$ cat src/rtl/model_net.sv
// model_net: fixed-weight quantised inference core.
// 64 signed samples -> conv2 (4 taps, stride 4) -> act3 ReLU/requant ->
// dense5 (16x16, banded) -> act6 ReLU/requant -> 16 unsigned scores.
// All arithmetic is combinational; scores are registered on the en strobe.
// Optional build macro MODEL_NET_PIPE_EN adds a register on the act3 outputs,
// giving a latency of 2 edges instead of 1.
module model_net #(
    parameter int XD      = 64,
    parameter int XB      = 11,
    parameter int YD      = 16,
    parameter int YB      = 10,
    parameter int K2      = 4,
    parameter int WB      = 8,
    parameter int AB      = 8,
    parameter int SHIFT3  = 4,
    parameter int SHIFT6  = 0,
    parameter int W5_DIAG = 1,
    parameter int W5_NEXT = 2
) (
    input  logic               clk,
    input  logic               rst,
    input  logic               en,
    input  logic [XD*XB-1:0]   x,
    output logic [YD*YB-1:0]   y
);

    // Accumulator widths: conv2 peaks at 10*1024, dense5 at a few thousand.
    localparam int CW = 22;
    localparam int DW = 21;

    localparam logic signed [WB-1:0] W2 [4] = '{8'sd1, 8'sd2, 8'sd3, 8'sd4};
    localparam logic signed [CW-1:0] B2 = '0;
    localparam logic signed [DW-1:0] B5 = '0;

    // dense5 weight table: diagonal plus the next (circular) neighbour.
    function automatic logic signed [WB-1:0] w5(input int o, input int i);
        if (i == o)
            return WB'(W5_DIAG);
        else if (i == (o + 1) % YD)
            return WB'(W5_NEXT);
        else
            return '0;
    endfunction

    // ReLU, right shift, clamp to an unsigned AB-bit activation.
    function automatic logic [AB-1:0] sat_u8(input logic signed [CW-1:0] v);
        logic signed [CW-1:0] r;
        r = (v < 0) ? '0 : v;
        r = r >>> SHIFT3;
        if (|r[CW-1:AB])
            return '1;
        else
            return r[AB-1:0];
    endfunction

    // ReLU, right shift, clamp to an unsigned YB-bit score.
    function automatic logic [YB-1:0] sat_u10(input logic signed [DW-1:0] v);
        logic signed [DW-1:0] r;
        r = (v < 0) ? '0 : v;
        r = r >>> SHIFT6;
        if (|r[DW-1:YB])
            return '1;
        else
            return r[YB-1:0];
    endfunction

    logic [YD-1:0][AB-1:0] act3_a;
    logic [YD-1:0][AB-1:0] dense_src;
    logic [YD-1:0][YB-1:0] act6_y_d;
    logic [YD-1:0][YB-1:0] act6_y_q;
    logic                  load_y;

    // conv2 + act3: non-overlapping 4-tap windows, one per output channel.
    always_comb begin
        logic signed [CW-1:0] acc;
        logic signed [XB-1:0] xs;
        act3_a = '0;
        for (int j = 0; j < YD; j++) begin
            acc = B2;
            for (int k = 0; k < K2; k++) begin
                xs  = x[(K2*j+k)*XB +: XB];
                acc = acc + CW'(W2[k]) * CW'(xs);
            end
            act3_a[j] = sat_u8(acc);
        end
    end

`ifdef MODEL_NET_PIPE_EN
    logic [YD-1:0][AB-1:0] act3_a_q;
    logic                  vld_p1_q;

    // Stage 1: hold the activations and a delayed strobe for the dense stage.
    always_ff @(posedge clk) begin
        if (rst) begin
            act3_a_q <= '0;
            vld_p1_q <= 1'b0;
        end else begin
            vld_p1_q <= en;
            if (en)
                act3_a_q <= act3_a;
        end
    end

    assign dense_src = act3_a_q;
    assign load_y    = vld_p1_q;
`else
    assign dense_src = act3_a;
    assign load_y    = en;
`endif

    // dense5 + act6: banded matrix-vector product, then score requant.
    always_comb begin
        logic signed [DW-1:0] acc;
        act6_y_d = '0;
        for (int o = 0; o < YD; o++) begin
            acc = B5;
            for (int i = 0; i < YD; i++)
                acc = acc + DW'(w5(o, i)) * signed'(DW'(dense_src[i]));
            act6_y_d[o] = sat_u10(acc);
        end
    end

    // Output register: cleared by rst, loaded on the (possibly delayed) strobe.
    always_ff @(posedge clk) begin
        if (rst)
            act6_y_q <= '0;
        else if (load_y)
            act6_y_q <= act6_y_d;
    end

    assign y = act6_y_q;

endmodule

$ cat config.mk
export PLATFORM = ihp-sg13g2
export DESIGN_NAME = model_net
export DESIGN_NICKNAME = d
export VERILOG_FILES = /design/src/rtl/model_net.sv
export SDC_FILE = /design/constraint.sdc
export NUM_CORES = 2
export LEC_CHECK = 0
export BUFFER_PORTS_ARGS = -buffer_cell sg13g2_buf_2
export CORE_MARGIN = 20
export CORE_UTILIZATION = 50
export DETAILED_ROUTE_END_ITERATION = 10
export HOLD_SLACK_MARGIN = 0.15
export PLACE_DENSITY = 0.74
export SLEW_MARGIN = 20
export SYNTH_ARGS = -nofsm -noshare
export SYNTH_HDL_FRONTEND = slang
export SYNTH_SLANG_ARGS = --single-unit
$ cat constraint.sdc
create_clock -name clk -period 4.2 [get_ports clk]
set_clock_uncertainty 0.1 [all_clocks]
set_input_delay 0.63 -clock clk [delete_from_list [all_inputs] [get_ports clk]]
set_output_delay 0.63 -clock clk [all_outputs]
set_load 0.02 [all_outputs]
==> results.toml <==
[outcome]
status = "finished with violations"
failed_checks = "fanout limit"

[clock_tree]
clk_pin_slew_ps = 20
root_buffer = "buf_16"
holdBufCountCts = 0
cts-htree-levels = 5
clkLatencyLatePin_ps = 290
clock_sinks = 160
cts_made_buffers = 49
clock_path_buffers = 3
cts_tree = "done"

[timing]
post-route-min-period_ps = 4150
tightestPinTransition_ps = 523
finalHoldViolCount = 0
drv_fanout = 1
maxSlewViolCount = 0
fmaxAchievable_mhz = 241
rsz0062_at_grt = "true"
setup-tns-final_ps = 0
period_share_pct = 98.8
slew_headroom_pct = 79.1
finalSetupViolCount = 0
holdWs_ps = 180

[detailed_routing]
wirelength_mm = 208
first_iter_violations = 3205
vias_per_cell = 6.01
vias = 51200
post_drt_wl_per_cell_um = 24.5
ant_nets = 0
firstDrtPassIters = 5
drc = 0

[global_route]
grt_max_degree = 17
grt_usage_pct = 13.1
grt_pass1_wl_mm = 307
gr-usage-metal3_pct = 20.3
antenna_found_initial = 0
grt_pass1_vias = 47100
grt_overflow = 0
busiest_layer = "Metal2"
grtUsagemetal2_pct = 32.7
grtUsagemetal4_pct = 0.596

[pwr]
power_leakage_nw = 4540
p_per_area_nw_per_um2 = 262
p_seq_share_pct = 12.5
clock_power_share_pct = 9.9
intPower_mw = 12.3
p_comb_share_pct = 77.6
p_sw_share_pct = 48.4
p_sw_mw = 11.5
ir_drop_v = 0.0136

[synthesis]
yosysMostFrequentCell = "xnor2_1"
ys_types = 39
synthTopCellsByArea = "xnor2_1 (21%), dfrbpq_1 (9.9%), o21ai_1 (8.8%)"
synth-main-ff-cell = "dfrbpq_1"
syn_avg_cell_area_um2 = 10.7
synthTopCellsByCount = "xnor2_1 (1148), nor2_1 (888), o21ai_1 (767)"
synth_top_area_cell = "xnor2_1"
syn_inst = 7401
synth-seq-area-share_pct = 9.89
synth_top_area_share_pct = 21.0
syn_area_um2 = 79300
yosys_register_bits = 160
ys_warn_count = 1

[min_path]
worstHoldPathType = "flip-flop to flip-flop"
holdPathEnd = "y[97]$_SDFFE_PP0P_"
worstHoldStart = "y[97]$_SDFFE_PP0P_"
whs_path_depth = 2

[placed_design]
port_buffers = 866
placed_area_um2 = 86600
gp_congestion = 0.605
dp_hpwl_mm = 179
dp_cells = 8298

[worst_setup_path]
critPathRequiredTime_ps = 4270
reg2reg_to = "y[132]$_SDFFE_PP0P_"
cp-start-kind = "primary input"
arrival_ps = 4220
r2r-start = "y[132]$_SDFFE_PP0P_"
r2r_slack_ps = 3500
path_max_fanout = 4
crit_type = "primary input to flip-flop"
reg2reg_depth = 3
end_kind = "flip-flop"

[floorplan]
die_h_um = 438
initial_core_util_pct = 50.7
fp.dieW_um = 438
rows = 104
core_um2 = 156000
dieArea_um2 = 192000
well_tap_count = 0
io-pin-count = 867

[cells_and_area]
fillers = 9240
stdcell_area_um2 = 91000
fin_nets = 9219
largest_reg_flops = 160
final_cells = 8510
drive_gt1_share_pct = 14.0
antenna_cells = 0
synthToLayoutAreaGrowth_pct = 14.8

[run]
cap_viol_max_count = 0
cell families after synthesis:
logic type	Yosys count	share of synthesized area [%]
xor+xnor	1308	24.0
other cells	1	0.00916
flops	160	9.89
simple gates	2822	30.1
mux	35	0.801
compound gates	1863	23.5
buf+inv	1212	11.8
per-layer routing:
layer   part of all wire (%)  vias to the layer above  routed length, um
Metal1                     -                    26400                  -
Metal2                    52                    22900             108000
Metal3                    42                     1852              87500
Metal4                   6.2                       19              12900
Metal5                  0.12                        -                250
area by class of cell:
class	instances	area (um^2)	share of cell area, %
tie cells	160	1160	1.28
flip-flops and latches	160	7840	8.61
clock buffers	49	2220	2.44
repair buffers	1775	15400	16.9
inverters	338	1850	2.03
multi-input cells	6028	62600	68.7
worst max-delay path, stage by stage:
cell,delay (ps)
buf_2,70
xnor2_1,130
xnor2_1,240
o21ai_1,100
a21oi_1,140
xnor2_1,160
o21ai_1,90
a21o_1,160
a221oi_1,170
or3_1,130
nand4_1,140
a221oi_1,240
mux2_1,180
nor3_2,50
or3_1,230
buf_8,110
a221oi_1,150
buf_2,150
nor3_2,40
a221oi_1,140
buf_2,130
a21oi_2,70
o21ai_1,180
a21oi_2,130
buf_1,90
xnor2_1,90
a21oi_1,70
layout by cell type, fill, tap and decap left out, drive strengths merged, types with 148 or more instances in the layout:
master / instances
buf: 1824
xnor2: 1148
nor2: 900
o21ai: 767
a21oi: 644
nand2: 635
inv: 338
nor2b: 226
a21o: 190
nor3: 183
or2: 175
xor2: 160
dfrbpq: 160
tiehi: 160
nand2b: 155
and2: 148
what timing repair did:
item                                    4_1_cts  5_1_grt
setup buffers                                 0      164
gates resized for setup                       0      149
endpoints found under the setup margin        0       70
through the flow:
step / worst slack, ps / total power [mW] / util [%]
floorplan: 14.8 / 16.3 / -
global placement: -143 / 20.0 / 55.4
detailed placement: -256 / 20.5 / 55.4
CTS: 64.0 / 22.9 / 56.8
global route: -189 / 25.7 / 58.2
finish: 48.9 / 23.8 / 58.2
power groups by stage:
stage / clock (mW) / combinational [mW] / sequential (mW)
3_3_place_gp: 0 / 17.0 / 2.97
2_1_floorplan: 0 / 13.1 / 3.17
6_report: 2.35 / 18.5 / 2.98
5_1_grt: 2.44 / 20.2 / 3.01
4_1_cts: 2.36 / 17.6 / 2.98
3_5_place_dp: 0 / 17.5 / 2.99
worst max path at each step:
stage,to,startpoint
floorplan,y[8]$_SDFFE_PP0P_,x[25]
global placement,y[158]$_SDFFE_PP0P_,x[33]
detailed placement,y[158]$_SDFFE_PP0P_,x[35]
CTS,y[7]$_SDFFE_PP0P_,x[33]
global route,y[26]$_SDFFE_PP0P_,x[103]
finish,y[27]$_SDFFE_PP0P_,x[144]
Power figures use the tool's default switching activity.
